[src/rtl/alu_seq_if.sv]
// Handshake bundle between the decode stage (master) and alu_op_sequencer (slave).
// Request side: in_valid/in_ready plus opcode and operands.
// Result side: out_valid/out_ready plus rdval, busy and err.
interface alu_seq_if #(
  parameter int WIDTH = 16
) ();
  logic             in_valid;
  logic             in_ready;
  logic [3:0]       opcode;
  logic [WIDTH-1:0] rsval;
  logic [WIDTH-1:0] rtval;
  logic [2:0]       shamt;
  logic             out_valid;
  logic             out_ready;
  logic [WIDTH-1:0] rdval;
  logic             busy;
  logic             err;

  modport master (
    output in_valid, opcode, rsval, rtval, shamt, out_ready,
    input  in_ready, out_valid, rdval, busy, err
  );

  modport slave (
    input  in_valid, opcode, rsval, rtval, shamt, out_ready,
    output in_ready, out_valid, rdval, busy, err
  );
endinterface

[src/rtl/alu_op_sequencer.sv]
// alu_op_sequencer: front-end controller for the ALU datapath.
// Single-cycle ops finish in one cycle; MUL is an iterative shift-add and
// DIV an iterative restoring division, each taking WIDTH step cycles.
// Owns the HI/LO registers read back by MFLO/MFHI.
// Optional feature macro: ALU_SEQ_ERR_EN (err flags DIV-by-zero and
// undefined opcodes; without it err is always 0).
module alu_op_sequencer #(
  parameter int WIDTH = 16
) (
  input  logic       clk,
  input  logic       rst,
  alu_seq_if.slave   bus
);
  localparam int CW = $clog2(WIDTH);
`ifdef ALU_SEQ_ERR_EN
  localparam bit ERR_EN = 1'b1;
`else
  localparam bit ERR_EN = 1'b0;
`endif

  typedef enum logic [1:0] {S_IDLE, S_MUL, S_DIV, S_DONE} state_t;

  state_t             r_state;
  logic [WIDTH-1:0]   r_rdval;
  logic [WIDTH-1:0]   r_hi;
  logic [WIDTH-1:0]   r_lo;
  logic               r_out_valid;
  logic               r_busy;
  logic               r_err;
  logic [CW-1:0]      r_cnt;
  logic [WIDTH-1:0]   r_a;      // multiplicand (MUL) or divisor (DIV)
  logic [2*WIDTH-1:0] r_prod;   // MUL: {partial, multiplier}; DIV: {remainder, quotient}

  logic               w_accept;
  logic [WIDTH-1:0]   w_single;
  logic               w_err_flag;
  logic [WIDTH:0]     w_mul_sum;
  logic [2*WIDTH-1:0] w_mul_next;
  logic [WIDTH:0]     w_div_shift;
  logic [WIDTH:0]     w_div_trial;
  logic [2*WIDTH-1:0] w_div_next;

  assign w_accept      = bus.in_valid && (r_state == S_IDLE) && !r_out_valid;
  assign bus.in_ready  = (r_state == S_IDLE) && !r_out_valid;
  assign bus.out_valid = r_out_valid;
  assign bus.rdval     = r_rdval;
  assign bus.busy      = r_busy;
  assign bus.err       = r_err;

  // Result of every op that completes at the accept edge (DIV by zero included).
  always_comb begin
    w_single   = '0;
    w_err_flag = 1'b0;
    case (bus.opcode)
      4'd0:    w_single = bus.rsval + bus.rtval;
      4'd1:    w_single = bus.rsval << bus.shamt;
      4'd2:    w_single = bus.rsval >> bus.shamt;
      4'd3:    w_single = '0;
      4'd4:    begin w_single = '1; w_err_flag = 1'b1; end
      4'd6:    w_single = bus.rsval | bus.rtval;
      4'd7:    w_single = bus.rsval & bus.rtval;
      4'd11:   w_single = r_lo;
      4'd12:   w_single = r_hi;
      default: begin w_single = '0; w_err_flag = 1'b1; end
    endcase
  end

  // One shift-add step: add multiplicand into upper half when the current multiplier bit is set, then shift right.
  always_comb begin
    w_mul_sum  = {1'b0, r_prod[2*WIDTH-1:WIDTH]} + (r_prod[0] ? {1'b0, r_a} : {(WIDTH+1){1'b0}});
    w_mul_next = {w_mul_sum, r_prod[WIDTH-1:1]};
  end

  // One restoring step: shift next dividend bit into remainder, trial subtract, keep or restore.
  always_comb begin
    w_div_shift = {r_prod[2*WIDTH-1:WIDTH], r_prod[WIDTH-1]};
    w_div_trial = w_div_shift - {1'b0, r_a};
    if (w_div_trial[WIDTH])
      w_div_next = {w_div_shift[WIDTH-1:0], r_prod[WIDTH-2:0], 1'b0};
    else
      w_div_next = {w_div_trial[WIDTH-1:0], r_prod[WIDTH-2:0], 1'b1};
  end

  // Control FSM with registered outputs and HI/LO ownership.
  always_ff @(posedge clk or posedge rst) begin
    if (rst) begin
      r_state     <= S_IDLE;
      r_rdval     <= '0;
      r_hi        <= '0;
      r_lo        <= '0;
      r_out_valid <= 1'b0;
      r_busy      <= 1'b0;
      r_err       <= 1'b0;
      r_cnt       <= '0;
    end else begin
      case (r_state)
        S_IDLE: begin
          if (w_accept) begin
            if (bus.opcode == 4'd3) begin
              r_state <= S_MUL;
              r_busy  <= 1'b1;
              r_cnt   <= CW'(WIDTH-1);
            end else if (bus.opcode == 4'd4 && bus.rtval != '0) begin
              r_state <= S_DIV;
              r_busy  <= 1'b1;
              r_cnt   <= CW'(WIDTH-1);
            end else begin
              r_state     <= S_DONE;
              r_out_valid <= 1'b1;
              r_rdval     <= w_single;
              r_err       <= w_err_flag & ERR_EN;
              if (bus.opcode == 4'd4) begin
                r_lo <= '1;
                r_hi <= bus.rsval;
              end
            end
          end
        end
        S_MUL: begin
          if (r_cnt == '0) begin
            r_state     <= S_DONE;
            r_busy      <= 1'b0;
            r_out_valid <= 1'b1;
            r_err       <= 1'b0;
            r_rdval     <= w_mul_next[WIDTH-1:0];
            r_lo        <= w_mul_next[WIDTH-1:0];
            r_hi        <= w_mul_next[2*WIDTH-1:WIDTH];
          end else begin
            r_cnt <= r_cnt - 1'b1;
          end
        end
        S_DIV: begin
          if (r_cnt == '0) begin
            r_state     <= S_DONE;
            r_busy      <= 1'b0;
            r_out_valid <= 1'b1;
            r_err       <= 1'b0;
            r_rdval     <= w_div_next[WIDTH-1:0];
            r_lo        <= w_div_next[WIDTH-1:0];
            r_hi        <= w_div_next[2*WIDTH-1:WIDTH];
          end else begin
            r_cnt <= r_cnt - 1'b1;
          end
        end
        S_DONE: begin
          if (bus.out_ready) begin
            r_state     <= S_IDLE;
            r_out_valid <= 1'b0;
            r_err       <= 1'b0;
          end
        end
        default: r_state <= S_IDLE;
      endcase
    end
  end

  // Iteration datapath: operands loaded on accept, advanced one step per MUL/DIV cycle.
  always_ff @(posedge clk) begin
    if (w_accept) begin
      if (bus.opcode == 4'd3) begin
        r_a    <= bus.rsval;
        r_prod <= {{WIDTH{1'b0}}, bus.rtval};
      end else begin
        r_a    <= bus.rtval;
        r_prod <= {{WIDTH{1'b0}}, bus.rsval};
      end
    end else if (r_state == S_MUL) begin
      r_prod <= w_mul_next;
    end else if (r_state == S_DIV) begin
      r_prod <= w_div_next;
    end
  end
endmodule

[src/flat_wrapper.sv]
// flat-port wrapper written by rule: the top's interface ports become plain ports
module alu_op_sequencer_flat 
#(
  parameter int WIDTH = 16
)
  (clk, rst, bus_in_valid, bus_opcode, bus_rsval, bus_rtval, bus_shamt, bus_out_ready, bus_in_ready, bus_out_valid, bus_rdval, bus_busy, bus_err);
  alu_seq_if #(.WIDTH(WIDTH)) bus_i ();
  input  logic clk;
  input  logic rst;
  input wire logic [$bits(bus_i.in_valid)-1:0] bus_in_valid;
  input wire logic [$bits(bus_i.opcode)-1:0] bus_opcode;
  input wire logic [$bits(bus_i.rsval)-1:0] bus_rsval;
  input wire logic [$bits(bus_i.rtval)-1:0] bus_rtval;
  input wire logic [$bits(bus_i.shamt)-1:0] bus_shamt;
  input wire logic [$bits(bus_i.out_ready)-1:0] bus_out_ready;
  output wire logic [$bits(bus_i.in_ready)-1:0] bus_in_ready;
  output wire logic [$bits(bus_i.out_valid)-1:0] bus_out_valid;
  output wire logic [$bits(bus_i.rdval)-1:0] bus_rdval;
  output wire logic [$bits(bus_i.busy)-1:0] bus_busy;
  output wire logic [$bits(bus_i.err)-1:0] bus_err;
  assign bus_i.in_valid = bus_in_valid;
  assign bus_i.opcode = bus_opcode;
  assign bus_i.rsval = bus_rsval;
  assign bus_i.rtval = bus_rtval;
  assign bus_i.shamt = bus_shamt;
  assign bus_i.out_ready = bus_out_ready;
  assign bus_in_ready = bus_i.in_ready;
  assign bus_out_valid = bus_i.out_valid;
  assign bus_rdval = bus_i.rdval;
  assign bus_busy = bus_i.busy;
  assign bus_err = bus_i.err;
  alu_op_sequencer #(.WIDTH(WIDTH)) u_core (.clk(clk), .rst(rst), .bus(bus_i));
endmodule
[config.mk]
export PLATFORM = ihp-sg13g2
export DESIGN_NAME = alu_op_sequencer_flat
export DESIGN_NICKNAME = d
export VERILOG_FILES = /design/src/rtl/alu_seq_if.sv /design/src/rtl/alu_op_sequencer.sv /design/src/flat_wrapper.sv
export SDC_FILE = /design/constraint.sdc
export NUM_CORES = 1
export LEC_CHECK = 0
export BUFFER_PORTS_ARGS = -buffer_cell sg13g2_buf_4
export CAP_MARGIN = 25
export CORE_UTILIZATION = 30
export CTS_BUF_LIST = sg13g2_buf_8
export DETAILED_ROUTE_END_ITERATION = 10
export SYNTH_ARGS = -nofsm -noshare
export SYNTH_HDL_FRONTEND = slang
export SYNTH_SLANG_ARGS = --single-unit
[constraint.sdc]
create_clock -name clk -period 2.94 [get_ports clk]
set_clock_uncertainty 0.15 [all_clocks]
set_input_delay 0.882 -clock clk [delete_from_list [all_inputs] [get_ports clk]]
set_output_delay 0.882 -clock clk [all_outputs]
set_load 0.03 [all_outputs]
==> flow_summary.toml, run 1 <==
[grt]
grt_max_degree = 17
grt-ovfl-total = 0
antenna_found_initial = 0
grt_pass1_wl_um = 75500
grt_pass1_vias = 10800
track_usage_pct = 8.07

[cts]
cts-htree-levels = 4
clk_pin_slew_worst_paths_ns = 0.03
cts_root_buffer = "buf_8"
clock-sinks = 104
cts_resized = 0
cts_tree = "done"
cts_setup_buffers = 0
clk_latency_ns = 0.24
numCtsBuffers = 17
cts_max_path_buffers = 2
holdBufCountCts = 0

[critical_path]
cp_max_fo = 7
critPathLaunch = "bus_rtval[13]"
r2r_end = "u_core.r_prod[28]$_SDFFCE_PP0P_"
critPathRequiredTime_ns = 2.90
worstPathArrival_ns = 2.65
cp-start-kind = "primary input"
regToRegStartpoint = "u_core.r_a[0]$_DFFE_PP_"
r2r_slack_ns = 0.27
critPathCaptureType = "flip-flop"
critPathKind = "primary input to flip-flop"
reg2reg_depth = 11

[sta]
finalHoldViolCount = 0
drv_fanout = 1
finalSetupViolations = 0
finalCriticalPeriod_ns = 2.69
finalMaxSlewViolations = 0
finalCritPeriodShare_pct = 91.5
slew_headroom_pct = 75.1
worst_pin_slew_ns = 0.624
fmax_mhz = 372
rsz0062_at_grt = "no"
tns_ns = 0

[placed_design]
port_buffers = 61
dpl_cell_area_um2 = 19500
place.gp.congestion = 0.546
place_inst = 1616
dpl.hpwl_um = 41500

[routing]
totalWireLength_um = 50200
via_per_inst = 6.90
num_vias = 11300
firstDrtPassIters = 5
antenna_left = 0
drc_errors = 0
drt-wirelength-per-cell_um = 30.6
drt_iter0_markers = 826

[pwr]
clkPwrFrac_pct = 8.6
p_comb_share_pct = 56.0
p_int_mw = 5.41
power_mw = 9.43
ir_worst_vdd_mv = 12.8
switchingPower_mw = 4.01
power_leakage_nw = 2640
power_frac_seq_pct = 35.5
power_density_nw_per_um2 = 473
switching_share_pct = 42.6

[logic_synthesis]
synth_top_area_share_pct = 27.5
yosysMostFrequentCell = "nand2_1"
syn_avg_cell_area_um2 = 12.5
ys_warn_count = 1
synth.yosys.seq_area_share_pct = 27.5
synthTopCellsByCount = "nand2_1 (186), o21ai_1 (171), nor2_1 (128)"
yosysUniqueCellTypes = 41
syn_inst = 1489
synth_area_leaders = "dfrbpq_1 (27%), o21ai_1 (8.4%), nand2_1 (7.3%)"
synth_top_area_cell = "dfrbpq_1"
ys.flop_type = "dfrbpq_1"
ys_ff_latch = 104
synth_area_um2 = 18500

[final_layout]
nets = 1678
area_growth_pct = 7.56
fillers = 4123
stdcell_area_um2 = 19900
drive_above_1_share_pct = 6.15
antenna_cells = 0
fin_cells = 1641
finalCoreUtilization_pct = 32.7

[die]
taps = 0
die_area_um2 = 80400
num_io_pins = 63
dieWidth_um = 284
die_y_um = 284
rows = 65
core_area_um2 = 61000
start_util_pct = 30.4

[job]
max_cap_viol_count = 0

[run_status]
outcome = "finished with violations"
violations = "fanout limit"

[worst_hold_path]
min_path_type = "flip-flop to flip-flop"
hold_end = "u_core.r_lo[4]$_DFFE_PP0P_"
hold_start = "u_core.r_lo[4]$_DFFE_PP0P_"
min_path_cells = 2
==> kinds of logic (layout without fill, tap and decap cells) <==
| group | Yosys count | after routing | share of synthesized area (%) |
|---|---|---|---|
| AO/OA/AOI/OAI | 448 | 448 | 24.6 |
| XOR/XNOR | 79 | 79 | 6.19 |
| buffers and inverters | 215 | 320 | 10.2 |
| flip-flops | 104 | 104 | 27.5 |
| multiplexers | 37 | 37 | 3.94 |
| other | 2 | 49 | 0.0783 |
| AND/OR/NAND/NOR | 604 | 604 | 27.6 |
==> cell usage in the layout, fill, tap and decap left out, types with 8 or more instances in the layout <==
cell type	netlist	final
a21o_1	39	39
a21oi_1	125	125
a221oi_1	38	38
a22oi_1	73	73
and2_1	29	29
and3_1	8	8
buf_1	116	164
buf_2	12	9
buf_4	6	62
buf_8	20	17
dfrbpq_1	104	104
inv_1	57	65
mux2_1	34	34
nand2_1	186	186
nand2b_1	58	58
nand3_1	35	35
nand4_1	12	12
nor2_1	128	128
nor2b_1	32	32
nor3_1	62	62
nor4_1	15	15
o21ai_1	171	171
or2_1	14	14
or3_1	10	10
tiehi	1	48
xnor2_1	66	66
xor2_1	13	13
==> metrics by stage <==
step / hold slack (ns) / setup slack [ns]
final: 0.138 / 0.249
after global routing: 0.154 / 0.0542
after CTS: 0.139 / 0.237
after detailed placement: 0.130 / 0.0570
after global placement: 0.124 / 0.0455
after floorplan: 0.110 / 0.225
==> power by group through the flow <==
| stage | Combinational, mW | Clock [mW] | Sequential [mW] |
|---|---|---|---|
| floorplan | 4.07 | 0 | 3.23 |
| global placement | 5.11 | 0 | 3.36 |
| detailed placement | 5.19 | 0 | 3.36 |
| CTS | 5.23 | 0.826 | 3.35 |
| global route | 5.83 | 0.872 | 3.41 |
| finish | 5.28 | 0.808 | 3.34 |
==> sequential cells by signal, summed over array words and instances, names as in the netlist <==
signal,count
u_core.bus.busy,1
u_core.bus.out_valid,1
u_core.bus.rdval,16
u_core.r_a,16
u_core.r_cnt,4
u_core.r_hi,16
u_core.r_lo,16
u_core.r_prod,32
u_core.r_state,2
==> worst max-delay path by stage <==
stage                                             to  cells after the start
global placement    u_core.bus.rdval[15]$_DFFE_PP0P_                     13
finish                   u_core.r_hi[14]$_DFFE_PP0P_                     13
detailed placement  u_core.bus.rdval[15]$_DFFE_PP0P_                     13
floorplan           u_core.bus.rdval[15]$_DFFE_PP0P_                     13
global route             u_core.r_hi[12]$_DFFE_PP0P_                     11
CTS                      u_core.r_hi[12]$_DFFE_PP0P_                     11
==> metal layers <==
metal,wire length [um],vias to the layer above,track usage (%)
Metal4,3310,9,0.288
Metal2,24100,5285,19.7
Metal5,68,-,0
Metal3,22800,546,13.0
Metal1,-,5475,-
==> area by class of cell <==
class / instances / area (um2) / area share, %
multi-input cells: 1168 / 11500 / 57.9
flip-flops and latches: 104 / 5090 / 25.5
repair buffers: 235 / 2170 / 10.9
clock buffers: 17 / 401 / 2.01
tie cells: 49 / 356 / 1.78
inverters: 60 / 332 / 1.66
clock inverters: 8 / 43.5 / 0.218
==> critical path, stage by stage <==
cell      delay, ns
buf_4          0.09
nor4_1         0.29
nand4_1        0.19
nand2_1        0.14
a21oi_1        0.10
nand2b_1       0.10
or2_1          0.15
inv_1          0.07
o21ai_1        0.17
buf_1          0.17
buf_1          0.12
a21oi_1        0.09
a22oi_1        0.07
No activity file was read; power rests on OpenSTA's default activity.
==> inputs of run 2 (changes only) <==
--- a/config.mk
+++ b/config.mk
@@ -7,9 +7,9 @@
 export LEC_CHECK = 0
 export BUFFER_PORTS_ARGS = -buffer_cell sg13g2_buf_4
 export CAP_MARGIN = 25
-export CORE_UTILIZATION = 30
-export CTS_BUF_LIST = sg13g2_buf_8
+export CORE_UTILIZATION = 60
 export DETAILED_ROUTE_END_ITERATION = 10
+export PLACE_DENSITY = 0.79
 export SYNTH_ARGS = -nofsm -noshare
 export SYNTH_HDL_FRONTEND = slang
 export SYNTH_SLANG_ARGS = --single-unit
==> run 2 against run 1 <==
Net effect:
- the flow still finishes with violations (fanout limit)
- sequential power about the same
- sequential share of layout area fell by 0.41 points
- final area increased by 1.6%
- wire length decreased by 4.7%
- total power grew 5.3%
- sequential cell count stayed put
- worst hold slack barely moved
- register-to-register slack improved by 0.07 ns
- worst setup slack worse by 0.0014 ns
- combinational power increased by 0.8%
- critical endpoint is now u_core.bus.rdval[15]$_DFFE_PP0P_
- largest cell class unchanged
==> flow_summary.toml, run 2 (synthesis results as in run 1) <==
[grt]
busiest_layer = "Metal2"
use_metal3_pct = 20.5
antenna_found_initial = 0
grt_max_degree = 17
grtUsagemetal2_pct = 36.4
grt_pass1_wl_um = 73100
track_usage_pct = 14.1
grt_pass1_vias = 10700
grt_util_metal4_pct = 1.57
grt-ovfl-total = 0

[sta]
worst_pin_slew_ns = 0.688
finalCriticalPeriod_ns = 2.69
drv_fanout = 1
fmax_mhz = 371
finalMaxSlewViolations = 0
slew_headroom_pct = 72.6
finalSetupViolations = 0
worst_slack_ns = 0.248
rsz0062_at_grt = "no"
finalHoldViolCount = 0
finalCritPeriodShare_pct = 91.6

[die]
num_io_pins = 63
die_area_um2 = 44400
taps = 0
dieWidth_um = 211
core_area_um2 = 30500
die_y_um = 211
rows = 46
start_util_pct = 60.9

[final_layout]
nets = 1676
area_growth_pct = 9.31
layout_common_cells = "nand2_1 (186), o21ai_1 (171), buf_1 (168)"
drive_above_1_share_pct = 5.80
fin_cells = 1639
largest_reg_flops = 32
antenna_cells = 0
mostFrequentLayoutCell = "nand2_1"
largest_register = "u_core.r_prod"

[cts]
numCtsBuffers = 17
cts_tree = "done"
cts-htree-levels = 4
cts_setup_buffers = 0
clk_pin_slew_worst_paths_ns = 0.03
cts_root_buffer = "buf_8"
cts_resized = 0
clk_latency_ns = 0.30
cts_max_path_buffers = 2
clock-sinks = 104
holdBufCountCts = 0

[pwr]
switching_share_pct = 41.5
p_comb_share_pct = 53.5
power_frac_seq_pct = 33.8
clkPwrFrac_pct = 12.7
ir_worst_vdd_mv = 6.95
power_leakage_nw = 743
power_density_nw_per_um2 = 490
switchingPower_mw = 4.12
power_mw = 9.93
p_int_mw = 5.81

[critical_path]
crit_family = "compound AO/OA/AOI/OAI gates"
worstPathArrival_ns = 2.72
path_buf_inv = 1
slowest_stage = "a221oi_1"
critPathRequiredTime_ns = 2.97
critPathCaptureType = "flip-flop"
cp_max_fo = 6
critPathKind = "primary input to flip-flop"
cp-start-kind = "primary input"
crit_path_frequent_cell = "o21ai_1"
slowest_delay_ns = 0.32
path_cells = "buf_4, a21oi_1, o21ai_1, a221oi_1, o21ai_1, nor4_1, o21ai_1, a22oi_1, o21ai_1, a221oi_1, xnor2_1, o21ai_1"

[run_status]
outcome = "finished with violations"
violations = "fanout limit"

[routing]
antenna_left = 0
drt-wirelength-per-cell_um = 29.2
drt_iter0_markers = 1280
via_per_inst = 7.06
firstDrtPassIters = 6
drc_errors = 0
totalWireLength_um = 47900
num_vias = 11600

[placed_design]
dpl.hpwl_um = 38600
dp_slack_ns = -0.0393
port_buffers = 61
place.gp.congestion = 0.531
place_inst = 1614

[worst_hold_path]
min_path_type = "flip-flop to flip-flop"

[job]
max_cap_viol_count = 0
==> run 2: cell types whose count changed in the layout (fill, tap and decap cells not counted) <==
cell | before | now
buf_1 | 164 | 168
buf_16 | 0 | 16
buf_2 | 9 | 3
buf_8 | 17 | 1
==> run 2: through the flow <==
step	utilization, %	hold slack [ns]	cell area [um2]	TNS [ns]
4_1_cts	66.5	0.138	20300	0
2_1_floorplan	-	0.110	18900	0
3_3_place_gp	63.9	0.123	19500	0
5_1_grt	66.5	0.150	20300	0
6_report	66.5	0.137	20300	0
3_5_place_dp	63.9	0.130	19500	-0.0393
==> run 2: final cells by class <==
class / count / area [um2]
Clock inverter: 8 / 43.5
Sequential cell: 104 / 5090
Clock buffer: 17 / 749
Timing Repair Buffer: 233 / 2150
Tie cell: 49 / 356
Fill cell: 1610 / 10200
Inverter: 60 / 332
Multi-Input combinational cell: 1168 / 11500
==> run 2: power groups by stage <==
| stage | combinational, mW | clock, mW | sequential (mW) |
|---|---|---|---|
| 2_1_floorplan | 4.07 | 0 | 3.23 |
| 3_3_place_gp | 5.02 | 0 | 3.34 |
| 3_5_place_dp | 5.15 | 0 | 3.35 |
| 4_1_cts | 5.20 | 1.27 | 3.34 |
| 5_1_grt | 5.79 | 1.32 | 3.41 |
| 6_report | 5.32 | 1.26 | 3.35 |
==> run 2: tightest hold or removal path, cell delays in order (launching register included) <==
cell      delay, ns
dfrbpq_1       0.18
nand2_1        0.04
o21ai_1        0.04
==> run 2: routing by layer <==
metal   wire [um]  share of wire [%]
Metal2      22700                 47
Metal3      19800                 41
Metal4       5090                 11
Metal5        242               0.51
==> run 2: worst paths after layout <==
| path | from | endpoint | slack [ns] | cells after the start |
|---|---|---|---|---|
| worst min-delay path | u_core.r_hi[3]$_DFFE_PP0P_ | u_core.r_hi[3]$_DFFE_PP0P_ | 0.14 | 2 |
| max in group asynchronous | rst | u_core.r_lo[1]$_DFFE_PP0P_ | 1.26 | 4 |
| worst min register to register | u_core.r_hi[3]$_DFFE_PP0P_ | u_core.r_hi[3]$_DFFE_PP0P_ | 0.14 | 2 |
| worst max register to register | u_core.r_a[0]$_DFFE_PP_ | u_core.r_hi[15]$_DFFE_PP0P_ | 0.34 | 12 |
| worst max-delay path | bus_rsval[0] | u_core.bus.rdval[15]$_DFFE_PP0P_ | 0.25 | 12 |
| min in group asynchronous | rst | u_core.bus.rdval[4]$_DFFE_PP0P_ | 0.81 | 2 |
==> inputs of run 3 (changes only) <==
--- a/config.mk
+++ b/config.mk
@@ -5,11 +5,13 @@
 export SDC_FILE = /design/constraint.sdc
 export NUM_CORES = 1
 export LEC_CHECK = 0
+export ABC_AREA = 1
 export BUFFER_PORTS_ARGS = -buffer_cell sg13g2_buf_4
 export CAP_MARGIN = 25
 export CORE_UTILIZATION = 60
 export DETAILED_ROUTE_END_ITERATION = 10
-export PLACE_DENSITY = 0.79
+export PLACE_DENSITY = 0.8
+export SLEW_MARGIN = 20
 export SYNTH_ARGS = -nofsm -noshare
 export SYNTH_HDL_FRONTEND = slang
 export SYNTH_SLANG_ARGS = --single-unit
==> run 3 against run 2 <==
Net effect:
- die area down 10%
- critical endpoint is now u_core.r_prod[17]$_SDFFCE_PP0P_
- via count down 11%
- sequential cell count unchanged
- critical path depth up 16
- worst setup slack worse by 0.050 ns
- the flow still finishes with violations (fanout limit)
- highest routed layer unchanged
- largest cell class unchanged
==> flow_summary.toml, run 3 <==
[critical_path]
cp-start-kind = "flip-flop"
crit_path_frequent_cell = "nand2_2"
critPathCaptureType = "flip-flop"
cp_max_fo = 7
critPathKind = "flip-flop to flip-flop"
path_buf_inv = 3
worstPathArrival_ns = 2.78
slowest_delay_ns = 0.21
crit_family = "simple AND/OR/NAND/NOR gates"
slowest_stage = "dfrbpq_1"
critPathRequiredTime_ns = 2.98

[cts]
cts_tree = "done"
clk_pin_slew_worst_paths_ns = 0.03
cts_root_buffer = "buf_8"
cts-htree-levels = 4
numCtsBuffers = 17
clk_latency_ns = 0.30
clock-sinks = 104
cts_max_path_buffers = 2
holdBufCountCts = 0

[logic_synthesis]
synth_area_leaders = "dfrbpq_1 (31%), nand2_1 (12%), o21ai_1 (8.4%)"
ys_ff_latch = 104
yosysMostFrequentCell = "nand2_1"
ys.flop_type = "dfrbpq_1"
ys_warn_count = 1
synth_area_um2 = 16200
synth_top_area_cell = "dfrbpq_1"
syn_inst = 1408
synthTopCellsByCount = "nand2_1 (265), inv_1 (183), o21ai_1 (151)"
synth_top_area_share_pct = 31.4
synth.yosys.seq_area_share_pct = 31.4
yosysUniqueCellTypes = 35
syn_avg_cell_area_um2 = 11.5

[die]
taps = 0
dieWidth_um = 199
rows = 43
start_util_pct = 60.8
die_y_um = 199
core_area_um2 = 26700
die_area_um2 = 39800
num_io_pins = 63

[sta]
finalSetupViolations = 0
finalHoldViolCount = 0
finalMaxSlewViolations = 0
worst_pin_slew_ns = 0.524
slew_headroom_pct = 79.1
hold_ws_ns = 0.141
finalCriticalPeriod_ns = 2.74
drv_fanout = 1
fmax_mhz = 365
finalCritPeriodShare_pct = 93.2
worst_slack_ns = 0.199
tns_ns = 0

[final_layout]
finalCoreUtilization_pct = 69.1
fillers = 1405
mostFrequentLayoutCell = "nand2_1"
nets = 1626
largest_reg_flops = 32
drive_above_1_share_pct = 7.93
antenna_cells = 0
area_growth_pct = 13.7
layout_common_cells = "nand2_1 (265), inv_1 (191), o21ai_1 (151)"
largest_register = "u_core.r_prod"

[job]
max_cap_viol_count = 0

[worst_hold_path]
min_path_type = "flip-flop to flip-flop"

[grt]
grt_pass1_vias = 9673
grt_pass1_wl_um = 62900
grt-ovfl-total = 0
track_usage_pct = 13.7
grt_max_degree = 17
antenna_found_initial = 0

[run_status]
violations = "fanout limit"
outcome = "finished with violations"

[routing]
drc_errors = 0
num_vias = 10300
via_per_inst = 6.48
firstDrtPassIters = 5
antenna_left = 0
drt_iter0_markers = 1011
totalWireLength_um = 40800
drt-wirelength-per-cell_um = 25.7

[placed_design]
port_buffers = 61
dp_slack_ns = -0.0221
dpl.hpwl_um = 33200
place.gp.congestion = 0.559

[pwr]
power_leakage_nw = 609
ir_worst_vdd_mv = 9.13
power_density_nw_per_um2 = 490
power_mw = 9.03
run 3: cell count changes after synthesis, sizes merged, moves of 22 or more:
cell | previous run | this run
buf | 155 | 85
xnor2 | 66 | 17
a221oi | 38 | 8
inv | 60 | 191
a21oi | 127 | 150
nand3 | 35 | 91
nand2 | 187 | 284
and2 | 29 | 7
nor3 | 63 | 32
a21o | 39 | 3
nand2b | 58 | 31
run 3: routing by layer:
| metal | track usage, % | share of wire [%] | wire (um) | vias to the layer above |
|---|---|---|---|---|
| Metal5 | 0 | 0.41 | 168 | - |
| Metal3 | 22.1 | 45 | 18200 | 559 |
| Metal2 | 33.5 | 46 | 18600 | 4652 |
| Metal1 | - | - | - | 5060 |
| Metal4 | 0.467 | 9.5 | 3860 | 25 |
run 3: worst paths after layout:
| path | from | to | slack, ns | depth (start not counted) |
|---|---|---|---|---|
| worst max-delay path | u_core.r_prod[15]$_DFFE_PP_ | u_core.r_prod[17]$_SDFFCE_PP0P_ | 0.20 | 28 |
| worst min-delay path | u_core.r_cnt[3]$_DFFE_PP0P_ | u_core.r_cnt[3]$_DFFE_PP0P_ | 0.14 | 2 |
| worst max register to register | u_core.r_prod[15]$_DFFE_PP_ | u_core.r_prod[17]$_SDFFCE_PP0P_ | 0.20 | 28 |
| worst min register to register | u_core.r_cnt[3]$_DFFE_PP0P_ | u_core.r_cnt[3]$_DFFE_PP0P_ | 0.14 | 2 |
| max in group asynchronous | rst | u_core.r_hi[6]$_DFFE_PP0P_ | 1.35 | 4 |
| min in group asynchronous | rst | u_core.r_lo[15]$_DFFE_PP0P_ | 0.80 | 2 |
run 3: area by class of cell:
type	instances	area (um2)	area share (%)
Timing Repair Buffer	194	1920	10.4
Sequential cell	104	5090	27.6
Clock inverter	8	43.5	0.236
Inverter	191	1070	5.77
Multi-Input combinational cell	1026	9220	50.0
Tie cell	49	356	1.93
Clock buffer	17	749	4.06
run 3: stage by stage:
step	cell area (um2)	instances
after floorplan	16600	1455
after global placement	17600	1554
after detailed placement	17600	1554
after CTS	18400	1579
after global routing	18400	1589
final	18400	1589
run 3: repair_timing:
action | in CTS | in global routing
resized for setup | 0 | 3
endpoints found under the setup margin | 0 | 17
setup buffers | 0 | 10
run 3: kinds of logic (layout without fill, tap and decap cells):
family,Yosys count,after routing,share of synthesized area (%)
simple gates,614,614,31.1
compound gates,376,376,22.2
buf+inv,276,410,11.7
flops,104,104,31.4
xor+xnor,21,21,1.88
mux,15,15,1.68
other cells,2,49,0.0895
run 3: worst reg2reg max path, delay by kind of cell (launching register included):
family / cells / stage delay (ns)
AND/OR/NAND/NOR: 23 / 1.78
buffers and inverters: 3 / 0.35
flip-flops: 1 / 0.21
AO/OA/AOI/OAI: 2 / 0.15
run 3: power breakdown:
group / total (mW) / internal [mW] / switching [mW]
clock network: 1.26 / 0.824 / 0.441
logic: 4.50 / 1.70 / 2.79
registers: 3.27 / 2.90 / 0.364
